<file path="src/rtl/alu_wb_unit_if.sv">
// alu_wb_unit_if: ALU-result and load-data handshake channels into the writeback unit.
interface alu_wb_unit_if #(parameter int WIDTH = 32, parameter int AW = 4);
    logic             alu_valid;
    logic             alu_ready;
    logic [AW-1:0]    alu_rd;
    logic [WIDTH-1:0] alu_res;
    logic [7:0]       alu_fo;
    logic             alu_wb_en;
    logic             alu_flag_en;
    logic             mem_valid;
    logic             mem_ready;
    logic [AW-1:0]    mem_rd;
    logic [WIDTH-1:0] mem_data;
    modport master (
        output alu_valid, alu_rd, alu_res, alu_fo, alu_wb_en, alu_flag_en,
        output mem_valid, mem_rd, mem_data,
        input  alu_ready, mem_ready
    );
    modport slave (
        input  alu_valid, alu_rd, alu_res, alu_fo, alu_wb_en, alu_flag_en,
        input  mem_valid, mem_rd, mem_data,
        output alu_ready, mem_ready
    );
endinterface

</file>
<file path="src/rtl/alu_wb_unit.sv">
// alu_wb_unit: writeback stage owning the flag register and the single register-file
// write port, arbitrating ALU and load writes through a one-entry holding buffer.
module alu_wb_unit #(
    parameter int WIDTH = 32,
    parameter int AW    = 4
) (
    input  logic             clk,
    input  logic             reset_n,
    alu_wb_unit_if.slave     bus,
    input  logic             sfr_we,
    input  logic [7:0]       sfr_wd,
    output logic [7:0]       flags,
    output logic             rf_we,
    output logic [AW-1:0]    rf_wa,
    output logic [WIDTH-1:0] rf_wd,
    output logic             hold_busy,
    output logic [AW-1:0]    hold_rd
);
    logic [WIDTH-1:0] hold_data;
    logic             alu_x, mem_x, alu_w, capture, sel_we;
    logic [AW-1:0]    sel_wa;
    logic [WIDTH-1:0] sel_wd;
    // Ready depends only on buffer state, so valid never combinationally feeds ready.
    assign bus.alu_ready = !hold_busy;
    assign bus.mem_ready = !hold_busy;
    assign alu_x   = bus.alu_valid & !hold_busy;
    assign mem_x   = bus.mem_valid & !hold_busy;
    assign alu_w   = alu_x & bus.alu_wb_en;
    assign capture = mem_x & alu_w;
    assign sel_we  = hold_busy | mem_x | alu_w;
    assign sel_wa  = hold_busy ? hold_rd : mem_x ? bus.mem_rd : bus.alu_rd;
    assign sel_wd  = hold_busy ? hold_data : mem_x ? bus.mem_data : bus.alu_res;
    always_ff @(posedge clk or negedge reset_n) begin
        if (!reset_n) begin
            flags     <= 8'h00;
            rf_we     <= 1'b0;
            rf_wa     <= '0;
            rf_wd     <= '0;
            hold_busy <= 1'b0;
            hold_rd   <= '0;
            hold_data <= '0;
        end else begin
            flags     <= sfr_we ? sfr_wd : (alu_x & bus.alu_flag_en) ? bus.alu_fo : flags;
            rf_we     <= sel_we;
            hold_busy <= capture;
            if (sel_we) begin
                rf_wa <= sel_wa;
                rf_wd <= sel_wd;
            end
            // Younger ALU result parks here so it lands after the concurrent load.
            if (capture) begin
                hold_rd   <= bus.alu_rd;
                hold_data <= bus.alu_res;
            end
        end
    end
endmodule

</file>
<file path="src/flat_wrapper.sv">
// flat-port wrapper written by rule: the top's interface ports become plain ports
module alu_wb_unit_flat 
#(
    parameter int WIDTH = 32,
    parameter int AW    = 4
)
  (clk, reset_n, sfr_we, sfr_wd, flags, rf_we, rf_wa, rf_wd, hold_busy, hold_rd, bus_alu_valid, bus_alu_rd, bus_alu_res, bus_alu_fo, bus_alu_wb_en, bus_alu_flag_en, bus_mem_valid, bus_mem_rd, bus_mem_data, bus_alu_ready, bus_mem_ready);
  alu_wb_unit_if #(.WIDTH(WIDTH), .AW(AW)) bus_i ();
  input  logic clk;
  input  logic reset_n;
  input  logic sfr_we;
  input  logic [7:0] sfr_wd;
  output logic [7:0] flags;
  output logic rf_we;
  output logic [AW-1:0] rf_wa;
  output logic [WIDTH-1:0] rf_wd;
  output logic hold_busy;
  output logic [AW-1:0] hold_rd;
  input wire logic [$bits(bus_i.alu_valid)-1:0] bus_alu_valid;
  input wire logic [$bits(bus_i.alu_rd)-1:0] bus_alu_rd;
  input wire logic [$bits(bus_i.alu_res)-1:0] bus_alu_res;
  input wire logic [$bits(bus_i.alu_fo)-1:0] bus_alu_fo;
  input wire logic [$bits(bus_i.alu_wb_en)-1:0] bus_alu_wb_en;
  input wire logic [$bits(bus_i.alu_flag_en)-1:0] bus_alu_flag_en;
  input wire logic [$bits(bus_i.mem_valid)-1:0] bus_mem_valid;
  input wire logic [$bits(bus_i.mem_rd)-1:0] bus_mem_rd;
  input wire logic [$bits(bus_i.mem_data)-1:0] bus_mem_data;
  output wire logic [$bits(bus_i.alu_ready)-1:0] bus_alu_ready;
  output wire logic [$bits(bus_i.mem_ready)-1:0] bus_mem_ready;
  assign bus_i.alu_valid = bus_alu_valid;
  assign bus_i.alu_rd = bus_alu_rd;
  assign bus_i.alu_res = bus_alu_res;
  assign bus_i.alu_fo = bus_alu_fo;
  assign bus_i.alu_wb_en = bus_alu_wb_en;
  assign bus_i.alu_flag_en = bus_alu_flag_en;
  assign bus_i.mem_valid = bus_mem_valid;
  assign bus_i.mem_rd = bus_mem_rd;
  assign bus_i.mem_data = bus_mem_data;
  assign bus_alu_ready = bus_i.alu_ready;
  assign bus_mem_ready = bus_i.mem_ready;
  alu_wb_unit #(.WIDTH(WIDTH), .AW(AW)) u_core (.clk(clk), .reset_n(reset_n), .bus(bus_i), .sfr_we(sfr_we), .sfr_wd(sfr_wd), .flags(flags), .rf_we(rf_we), .rf_wa(rf_wa), .rf_wd(rf_wd), .hold_busy(hold_busy), .hold_rd(hold_rd));
endmodule
</file>
<file path="config.mk">
export PLATFORM = asap7
export DESIGN_NAME = alu_wb_unit_flat
export DESIGN_NICKNAME = d
export VERILOG_FILES = /design/src/rtl/alu_wb_unit_if.sv /design/src/rtl/alu_wb_unit.sv /design/src/flat_wrapper.sv
export SDC_FILE = /design/constraint.sdc
export NUM_CORES = 1
export LEC_CHECK = 0
export BUFFER_PORTS_ARGS = -buffer_cell BUFx2_ASAP7_75t_R
export CAP_MARGIN = 20
export CORE_ASPECT_RATIO = 0.6
export CORE_MARGIN = 1.2
export CORE_UTILIZATION = 51
export CORNER = TC
export CTS_BUF_LIST = BUFx4_ASAP7_75t_R BUFx8_ASAP7_75t_R
export DETAILED_ROUTE_END_ITERATION = 12
export GPL_ROUTABILITY_DRIVEN = 0
export PLACE_DENSITY = 0.9
export SLEW_MARGIN = 0
export SYNTH_ARGS = -nofsm -noshare
export SYNTH_HDL_FRONTEND = slang
export SYNTH_SLANG_ARGS = --single-unit
</file>
<file path="constraint.sdc">
# times in ps, capacitances in fF
create_clock -name clk -period 240 [get_ports clk]
set_clock_uncertainty 20 [all_clocks]
set_input_delay 0 -clock clk [delete_from_list [all_inputs] [get_ports clk]]
set_output_delay 0 -clock clk [all_outputs]
set_load 5 [all_outputs]
</file>
==> results of run 1 <==
## placed cells by master, fill, tap and decap left out, drive strengths merged
cell and n:
AND2 44, AND4 37, AO21 52, AO211 36, AO31 37, BUF 489, DFFASRHQN 82, INV 57
NAND2 37, NAND3 1, NOR2 44, TIEHI 82
## sequential cells by signal (all words and copies together), names as in the netlist
signal,count
u_core.rf_wd,32
u_core.flags,8
u_core.hold_rd,4
u_core.rf_we,1
u_core.rf_wa,4
u_core.hold_data,32
u_core.hold_busy,1
## power by group
group	switching [W]	internal (W)
Sequential	0.0000577	0.000409
Combinational	0.000253	0.000261
Clock	0.000144	0.0000903
Total	0.000455	0.000760
## cell type report
| class | instances | area (µm²) |
|---|---|---|
| Fill cell | 497 | 24.3 |
| Timing Repair Buffer | 478 | 39.3 |
| Tie cell | 82 | 3.59 |
| Clock inverter | 5 | 0.365 |
| Inverter | 52 | 2.41 |
| Multi-Input combinational cell | 288 | 38.7 |
| Sequential cell | 82 | 31.1 |
| Clock buffer | 11 | 1.12 |
| Tap cell | 68 | 1.98 |
## routing by layer
metal	wire length, µm	part of all wire, %	vias to the layer above	track usage, %
M7	0	0	-	0
M6	0	0	0	0
M5	145	6.0	0	3.80
M4	298	12	137	3.39
M3	1280	53	696	25.3
M2	704	29	3867	21.5
M1	-	-	2549	-
## repair_timing
| action | CTS | global route |
|---|---|---|
| pin swaps | 0 | 7 |
| setup buffers | 4 | 12 |
| gates cloned | 0 | 4 |
| setup endpoints to repair | 14 | 54 |
| hold buffers | 154 | 139 |
| hold endpoints to repair | 164 | 87 |
## logic make-up after synthesis
group / synth area share [%]
DFF: 41.6
and+or+nand+nor: 20.2
buffers and inverters: 9.27
AOI/OAI and AO/OA: 28.9
other: 0.0585
## critical path: stages, from the launching register on
cell	delay, ps
DFFASRHQNx1_ASAP7_75t_R	71
AND4x2_ASAP7_75t_R	49
BUFx3_ASAP7_75t_R	23
BUFx6f_ASAP7_75t_R	19
BUFx12f_ASAP7_75t_R	21
NOR2x2_ASAP7_75t_R	10
AO21x1_ASAP7_75t_R	27
## metrics by stage
| step | total power, W | area, µm² | utilization, % |
|---|---|---|---|
| after floorplan | 0.000770 | 80.4 | - |
| after global placement | 0.000860 | 91.2 | 63.9 |
| after detailed placement | 0.000870 | 91.2 | 63.9 |
| after global routing | 0.00124 | 118 | 83.0 |
| after CTS | 0.00114 | 105 | 73.5 |
| final | 0.00122 | 118 | 83.0 |
## path summary, 6_finish.rpt
path,startpoint,to,slack [ps],cells past startpoint
setup reg to reg,u_core.hold_busy,u_core.hold_data[13],-9,6
min in group asynchronous,reset_n,u_core.rf_wd[23],10,7
max in group asynchronous,reset_n,u_core.hold_data[17],133,7
setup / recovery,u_core.hold_busy,u_core.hold_data[13],-9,6
hold reg to reg,u_core.rf_wd[25],u_core.rf_wd[25],57,3
hold / removal,bus_mem_data[5],u_core.rf_wd[5],2,6
==> metrics.txt, run 1 <==
worst-skew pair later-pin latency=65 ps; Cell Count, Final, Fillers Out=1066; most area-hungry cell type in the Yosys netlist=DFFASRHQNx1_ASAP7_75t_R; number of clock buffers inserted by TritonCTS=9; WL/cell=2.27 µm; Worst Setup Path Type=reg2reg; Post-route DRC=0; core box area=143 µm²; number of library cell types mapped by synthesis=20; CTS tree=built; global-route wire length before repair=3050 µm; Syn. warnings=1; total overflow reported by the global router=0; ratio of cells with drive above 1 in the final layout=65.3%; most numerous cell in the Yosys netlist=DFFASRHQNx1_ASAP7_75t_R; count of state elements after synthesis=82; leading cell types by total area after synthesis=DFFASRHQNx1_ASAP7_75t_R, AO31x2_ASAP7_75t_R, AO211x2_ASAP7_75t_R; die outline width=18.0 µm; setup_tns=-144 ps; WP data arrival=287 ps; Worst Tran Pin Value=164 ps; vertical die dimension=11.8 µm; Final Max Slew Viols=0; Max Cap Viol=0; synth cell count leaders=DFFASRHQNx1_ASAP7_75t_R, AO21x1_ASAP7_75t_R, INVx1_ASAP7_75t_R; final antenna diode count=0; Critical Path Source Type=flip-flop; RSZ-0062 raised after global routing=true; failing checks=setup timing; final clock period utilization by the worst path=104%; total iterations of the first detailed-routing run=6; number of input and output port buffers inserted=146; final number of hold-violating endpoints=0; post-route minimum period=249 ps; post-CTS clock slew at the launch and capture registers of the worst setup and hold paths=26 ps; drt total wl=2430 µm; nets@finish=1088; top-level port count=147; clk root buf=BUFx4_ASAP7_75t_R; number of global-route vias before repair=6288; run status=finished, violations left; most instantiated flip-flop cell in the synthesis netlist=DFFASRHQNx1_ASAP7_75t_R; Peak supply drop=4.12 mV; maximum fanout count along the critical path=10; H-Tree Level Count=3; achievable frequency=4010 MHz; Die Outline Area=212 µm²; layout-stage area growth over the synthesis result=58.5%; worst slew margin relative to its limit=48.8%; slack of the critical path=-9.23 ps; Initial Util=52.3%; setup violators final=41; Post-DP HPWL=1250 µm; Post-Synthesis Mean Instance Area=0.162 µm²; Crit. End Element=flip-flop; area share of the leading cell type in the synthesized netlist=41.6%; global router's overall resource usage=11.1%; clk sinks=82; cell row count=34; maximum number of buffers from clock root to sink=2; largest net degree at the start of global routing=83; reported leakage power=89.9 nW; count of nets left with antenna violations after detail routing=0; DR vias=7249; total power density per cell area=10300 mW/mm²; via density per instance=6.80; classification of the worst-slack hold path=in2reg; number of design-rule violations left by the first detailed-router iteration=152; async set-or-reset flop fraction in the synthesized netlist=100%; Worst Setup Slack post-DPL=1.47 ps; sequential-to-total area share from yosys stat=41.6%; # placed instances=739; required time of the worst setup path=278 ps; instance count of the mapped netlist=462; cell area after synthesis=74.7 µm²; tightest hold margin=1.68 ps
Note: power is estimated with default switching activity, not from simulation.
==> run 2: changes to the inputs <==
--- a/config.mk
+++ b/config.mk
@@ -7,9 +7,11 @@
 export LEC_CHECK = 0
 export BUFFER_PORTS_ARGS = -buffer_cell BUFx2_ASAP7_75t_R
 export CAP_MARGIN = 20
+export CELL_PAD_IN_SITES_DETAIL_PLACEMENT = 0
+export CELL_PAD_IN_SITES_GLOBAL_PLACEMENT = 1
 export CORE_ASPECT_RATIO = 0.6
 export CORE_MARGIN = 1.2
-export CORE_UTILIZATION = 51
+export CORE_UTILIZATION = 41
 export CORNER = TC
 export CTS_BUF_LIST = BUFx4_ASAP7_75t_R BUFx8_ASAP7_75t_R
 export DETAILED_ROUTE_END_ITERATION = 12
==> run 2 against run 1 <==
- the run ends with hold timing, setup timing unresolved
- total power grew 2.1%
- fmax shrank 3.1%
- sequential share of layout area fell by 1.2 points
- count of clock-buffer cells in the layout fell by 2
- final area is 4.8% higher
- combinational power grew 3%
- die area rose by 20%
- via count down 0.65%
- cell count is 6.8% higher
- sequential power barely moved
- utilization shrank 13 points
- first-iteration DRC count grew 2.6%
- critical endpoint is now u_core.flags[3]
==> metrics.txt, run 2 (synthesis results as in run 1) <==
slack of the critical path=-17.1 ps (-7.86 ps); total iterations of the first detailed-routing run=3 (-3); ratio of cells with drive above 1 in the final layout=67.9% (+2.6 points); cell row count=38 (+12%); failing checks=hold timing, setup timing; setup violators final=55 (+34%); final antenna diode count=0 (unchanged); run status=finished, violations left; nets@finish=1152 (+5.9%); Final Max Slew Viols=0 (unchanged); Total Power Consumption=0.00124 W (+2.1%); achievable frequency=3890 MHz (-3.1%); count of nets left with antenna violations after detail routing=0 (unchanged); worst slew margin relative to its limit=63.6% (+15 points); area after detailed placement=91.6 µm² (+0.42%); via density per instance=6.33 (-6.9%); M2 WL=778 µm (+11%); final number of hold-violating endpoints=1 (+1); tightest hold margin=-17.0 ps (-18.7 ps); vertical die dimension=12.9 µm (+9.2%); Worst Setup Slack post-DPL=-11.6 ps (-13.1 ps); drt total wl=2340 µm (-3.6%); DR vias=7202 (-0.65%); number of design-rule violations left by the first detailed-router iteration=156 (+2.6%); H-Tree Level Count=3 (unchanged); global-route wire length before repair=2970 µm (-2.6%); # placed instances=748 (+1.2%); Worst Tran Pin Value=116 ps (-47.4 ps); layout-stage area growth over the synthesis result=66.1%; final clock period utilization by the worst path=107% (+3.3 points); Crit. End Element=flip-flop; largest registers in the final layout=u_core.hold_data x32, u_core.rf_wd x32, u_core.flags x8; clk root buf=BUFx4_ASAP7_75t_R; setup_tns=-488 ps (-344 ps); reported leakage power=96.6 nW (+7.4%); classification of the worst-slack hold path=in2reg; worst-skew pair later-pin latency=67 ps (+2 ps); largest net degree at the start of global routing=40 (-52%); total overflow reported by the global router=0 (unchanged); CTS tree=built; post-route minimum period=257 ps (+7.86 ps); Post-route DRC=0 (unchanged); Die Outline Area=255 µm² (+20%); post-CTS clock slew at the launch and capture registers of the worst setup and hold paths=31 ps (+5 ps); Critical Path Source Type=flip-flop; number of clock buffers inserted by TritonCTS=9 (unchanged); total power density per cell area=9990 mW/mm² (-2.6%); maximum fanout count along the critical path=6 (-4); core box area=178 µm² (+25%); maximum number of buffers from clock root to sink=2 (unchanged); Post-DP HPWL=1270 µm (+1.6%); Initial Util=41.9% (-10 points); commonest non-fill, non-tap cell in the layout=BUFx2_ASAP7_75t_R; WL M3=1190 µm (-6.8%); Cell Count, Final, Fillers Out=1138 (+6.8%); global router's overall resource usage=9.06% (-2.1 points); commonest cells after routing, fill and taps aside=BUFx2_ASAP7_75t_R, DFFASRHQNx1_ASAP7_75t_R, TIEHIx1_ASAP7_75t_R; RSZ-0062 raised after global routing=true; Final Instance Area=124 µm² (+4.8%); top-level port count=147 (unchanged); number of input and output port buffers inserted=146 (unchanged); required time of the worst setup path=271 ps (-7 ps); WL/cell=2.05 µm (-9.7%); Worst Setup Path Type=reg2reg; WP data arrival=288 ps (about the same); die outline width=19.8 µm (+10%); clk sinks=82 (unchanged); routed length on M4=246 µm (-17%); number of global-route vias before repair=6059 (-3.6%); Peak supply drop=3.18 mV (-23%); Max Cap Viol=0 (unchanged)
run 2: changes by cell type in the layout (fill, tap and decap cells not counted):
| cell | delta |
|---|---|
| INVx6_ASAP7_75t_R | +1 |
| NAND2x2_ASAP7_75t_R | -1 |
| NAND2x1_ASAP7_75t_R | +1 |
| BUFx3_ASAP7_75t_R | +6 |
| BUFx2_ASAP7_75t_R | +56 |
| NOR2x1_ASAP7_75t_R | -6 |
| INVx3_ASAP7_75t_R | -3 |
| BUFx16f_ASAP7_75t_R | +1 |
| BUFx6f_ASAP7_75t_R | +2 |
| NOR2x2_ASAP7_75t_R | +6 |
| INVx5_ASAP7_75t_R | +3 |
| INVx4_ASAP7_75t_R | +1 |
| BUFx8_ASAP7_75t_R | -1 |
| BUFx4_ASAP7_75t_R | -2 |
run 2: layout make-up:
class / count / area [µm²]
Clock buffer: 9 / 0.919
Tap cell: 76 / 2.22
Clock inverter: 7 / 0.656
Fill cell: 760 / 54.3
Tie cell: 82 / 3.59
Sequential cell: 82 / 31.1
Inverter: 52 / 2.41
Timing Repair Buffer: 542 / 44.3
Multi-Input combinational cell: 288 / 39.0
run 2: repair_timing:
action | in CTS | in global routing
endpoints found under the setup margin | 58 | 68
pin swaps | 13 | 7
gates cloned | 4 | 6
setup buffers | 5 | 10
gates resized for setup | 22 | 32
hold buffers | 157 | 192
endpoints found under the hold margin | 164 | 82
run 2: worst paths after layout:
check | from | endpoint | slack (ps) | cells past startpoint
worst min-delay path | sfr_wd[6] | u_core.flags[6] | -17 | 5
min in group asynchronous | reset_n | u_core.hold_data[17] | 12 | 7
max in group asynchronous | reset_n | u_core.hold_data[23] | 86 | 8
worst max register to register | u_core.hold_busy | u_core.flags[3] | -17 | 7
worst min register to register | u_core.rf_wd[20] | u_core.rf_wd[20] | 55 | 3
worst max-delay path | u_core.hold_busy | u_core.flags[3] | -17 | 7
run 2: layer usage:
layer / vias to the layer above / global-route usage (%) / part of all wire [%]
M2: 3860 / 20.3 / 33
M1: 2677 / - / -
M5: 0 / 2.98 / 5.2
M7: - / 0 / 0
M3: 549 / 18.0 / 51
M4: 116 / 3.21 / 11
M6: 0 / 0 / 0
run 2: worst max-delay path, stage by stage, from the launching register on:
cell	delay, ps
DFFASRHQNx1_ASAP7_75t_R	69
BUFx3_ASAP7_75t_R	28
BUFx6f_ASAP7_75t_R	19
BUFx12f_ASAP7_75t_R	19
AO31x2_ASAP7_75t_R	27
BUFx6f_ASAP7_75t_R	25
NOR2x1_ASAP7_75t_R	13
AO21x1_ASAP7_75t_R	17
run 2: through the flow:
stage | hold WS (ps) | util [%]
detailed placement | 4.39 | 51.3
global route | -18.6 | 69.6
floorplan | -41.2 | -
CTS | -36.6 | 59.8
global placement | 3.72 | 51.3
finish | -17.0 | 69.6
run 2: power breakdown:
part / total, W / internal [W] / switching [W]
clock: 0.000247 / 0.0000838 / 0.000163
sequential: 0.000465 / 0.000409 / 0.0000562
combinational: 0.000529 / 0.000278 / 0.000251
total: 0.00124 / 0.000770 / 0.000470
==> run 3: changes to the inputs <==
--- a/config.mk
+++ b/config.mk
@@ -11,12 +11,12 @@
 export CELL_PAD_IN_SITES_GLOBAL_PLACEMENT = 1
 export CORE_ASPECT_RATIO = 0.6
 export CORE_MARGIN = 1.2
-export CORE_UTILIZATION = 41
+export CORE_UTILIZATION = 45
 export CORNER = TC
 export CTS_BUF_LIST = BUFx4_ASAP7_75t_R BUFx8_ASAP7_75t_R
 export DETAILED_ROUTE_END_ITERATION = 12
 export GPL_ROUTABILITY_DRIVEN = 0
-export PLACE_DENSITY = 0.9
+export PLACE_DENSITY = 0.93
 export SLEW_MARGIN = 0
 export SYNTH_ARGS = -nofsm -noshare
 export SYNTH_HDL_FRONTEND = slang
==> constraint.sdc (replaced) <==
# times in ps, capacitances in fF
create_clock -name clk -period 265 [get_ports clk]
set_clock_uncertainty 20 [all_clocks]
set_input_delay 0 -clock clk [delete_from_list [all_inputs] [get_ports clk]]
set_output_delay 0 -clock clk [all_outputs]
set_load 5 [all_outputs]
==> run 3 against run 2 <==
- the flow still finishes with violations (hold timing, setup timing)
- sequential power is 12% lower
- final area is 8.3% lower
- setup slack better by 15 ps
- sequential cell count stayed put
- via count is 7.1% lower
- cell count is 5.4% lower
- count of clock-buffer cells in the layout is 3 higher
- worst hold slack better by 17 ps
- die area is 7.6% lower
- register-to-register slack better by 15 ps
==> metrics.txt, run 3 (synthesis results as in run 1) <==
run status=finished, violations left; failing checks=hold timing, setup timing; clk sinks=82 (unchanged); tightest hold margin=-0.0928 ps (+16.9 ps); core box area=161 µm² (-9.7%); M4 Use GR=2.87% (-0.34 points); required time of the worst setup path=294 ps (+23 ps); reported leakage power=78.9 nW (-18%); layout-stage area growth over the synthesis result=52.3%; maximum fanout count along the critical path=34 (+28); nets@finish=1094 (-5.0%); top-level port count=147 (unchanged); vertical die dimension=12.4 µm (-3.7%); maximum number of buffers from clock root to sink=2 (unchanged); post-route minimum period=267 ps (+10.0 ps); Most Crowded Layer GR=M2; number of clock buffers inserted by TritonCTS=9 (unchanged); Initial Util=46.4% (+4.5 points); Final Instance Area=114 µm² (-8.3%); total power density per cell area=9430 mW/mm² (-5.6%); Max Cap Viol=0 (unchanged); WP data arrival=296 ps (+8 ps); global router's overall resource usage=9.32% (+0.25 points); Critical Path Source Type=flip-flop; Peak supply drop=5.37 mV (+69%); slack of the critical path=-2.13 ps (+15.0 ps); WL/cell=1.93 µm (-5.9%); Post-route DRC=0 (unchanged); total iterations of the first detailed-routing run=4 (+1); final number of hold-violating endpoints=1 (unchanged); area after detailed placement=88.7 µm² (-3.2%); total overflow reported by the global router=0 (unchanged); RSZ-0062 raised after global routing=true; worst slew margin relative to its limit=67.9% (+4.2 points); Die Outline Area=236 µm² (-7.6%); count of nets left with antenna violations after detail routing=0 (unchanged); worst-skew pair later-pin latency=65 ps (-2 ps); Post-DP HPWL=1230 µm (-3.1%); Crit. End Element=flip-flop; commonest non-fill, non-tap cell in the layout=BUFx2_ASAP7_75t_R; largest registers in the final layout=u_core.hold_data x32, u_core.rf_wd x32, u_core.flags x8; number of global-route vias before repair=5719 (-5.6%); setup violators final=3 (-95%); CTS tree=built; H-Tree Level Count=3 (unchanged); final clock period utilization by the worst path=101% (-6.3 points); M2 Use GR=20.9% (+0.61 points); Worst Setup Path Type=reg2reg; drt total wl=2080 µm (-11%); classification of the worst-slack hold path=in2async; Final Max Slew Viols=0 (unchanged); Worst Tran Pin Value=103 ps (-13.6 ps); largest net degree at the start of global routing=52 (+30%); number of input and output port buffers inserted=146 (unchanged); number of design-rule violations left by the first detailed-router iteration=113 (-28%); commonest cells after routing, fill and taps aside=BUFx2_ASAP7_75t_R, DFFASRHQNx1_ASAP7_75t_R, TIEHIx1_ASAP7_75t_R; critical path startpoint=u_core.hold_busy; final antenna diode count=0 (unchanged); global-route wire length before repair=2840 µm (-4.2%); clk root buf=BUFx4_ASAP7_75t_R; setup_tns=-2.63 ps (+485 ps); via density per instance=6.22 (-1.7%); achievable frequency=3740 MHz (-3.8%); grt M3 use=18.8% (+0.89 points); DR vias=6692 (-7.1%); cell row count=36 (-5.3%); die outline width=19.0 µm (-4.0%); ratio of cells with drive above 1 in the final layout=62.2% (-5.7 points); FF-to-FF Start=u_core.hold_busy; post-CTS clock slew at the launch and capture registers of the worst setup and hold paths=25 ps (-6 ps)
run 3: changes by cell type in the layout (fill, tap and decap cells not counted), sizes merged:
| cell | previous run | this run |
|---|---|---|
| INV | 59 | 56 |
| BUF | 551 | 496 |
run 3: per-layer routing:
layer	wire length, µm	vias up
M6	0	0
M4	203	102
M2	707	3559
M5	103	0
M7	0	-
M1	-	2561
M3	1070	470
run 3: power breakdown:
part | internal [W] | switching (W)
registers | 0.000370 | 0.0000385
logic | 0.000228 | 0.000218
clock network | 0.0000880 | 0.000131
run 3: path summary, 6_finish.rpt:
check / endpoint / slack (ps) / depth (start not counted)
worst max-delay path: u_core.rf_wd[2] / -2 / 5
worst min-delay path: u_core.rf_wd[31] / -0.09 / 6
worst max register to register: u_core.rf_wd[2] / -2 / 5
worst min register to register: u_core.rf_wd[29] / 53 / 2
max in group asynchronous: u_core.hold_data[25] / 188 / 6
min in group clk: u_core.flags[7] / 0.09 / 6
run 3: what timing repair did:
action | in CTS | in global routing
hold buffers | 152 | 166
endpoints found under the setup margin | 0 | 9
resized for setup | 0 | 1
hold endpoints to repair | 164 | 80
setup buffers | 0 | 3
run 3: critical path, stage by stage, from the launching register on:
cell and delay (ps):
DFFASRHQNx1_ASAP7_75t_R 81, INVx3_ASAP7_75t_R 22, BUFx10_ASAP7_75t_R 34, AO211x2_ASAP7_75t_R 39
BUFx2_ASAP7_75t_R 19, AO31x2_ASAP7_75t_R 20
run 3: per-stage QoR:
stage	instances	power, W	setup WS [ps]	utilization, %
after floorplan	543	0.000674	-2.74	-
after global placement	739	0.000755	22.0	55.1
after detailed placement	739	0.000761	19.5	55.1
after CTS	907	0.00102	4.14	62.9
after global routing	1076	0.00111	-6.63	70.6
final	1076	0.00107	-2.13	70.6
run 3: area by class of cell:
class                   count  area, µm²
clock buffers              12       1.22
clock inverters             4      0.335
fillers                   722       47.3
multi-input cells         288       36.7
tie cells                  82       3.59
inverters                  52       2.38
well taps                  72       2.10
repair buffers            484       36.4
flip-flops and latches     82       31.1
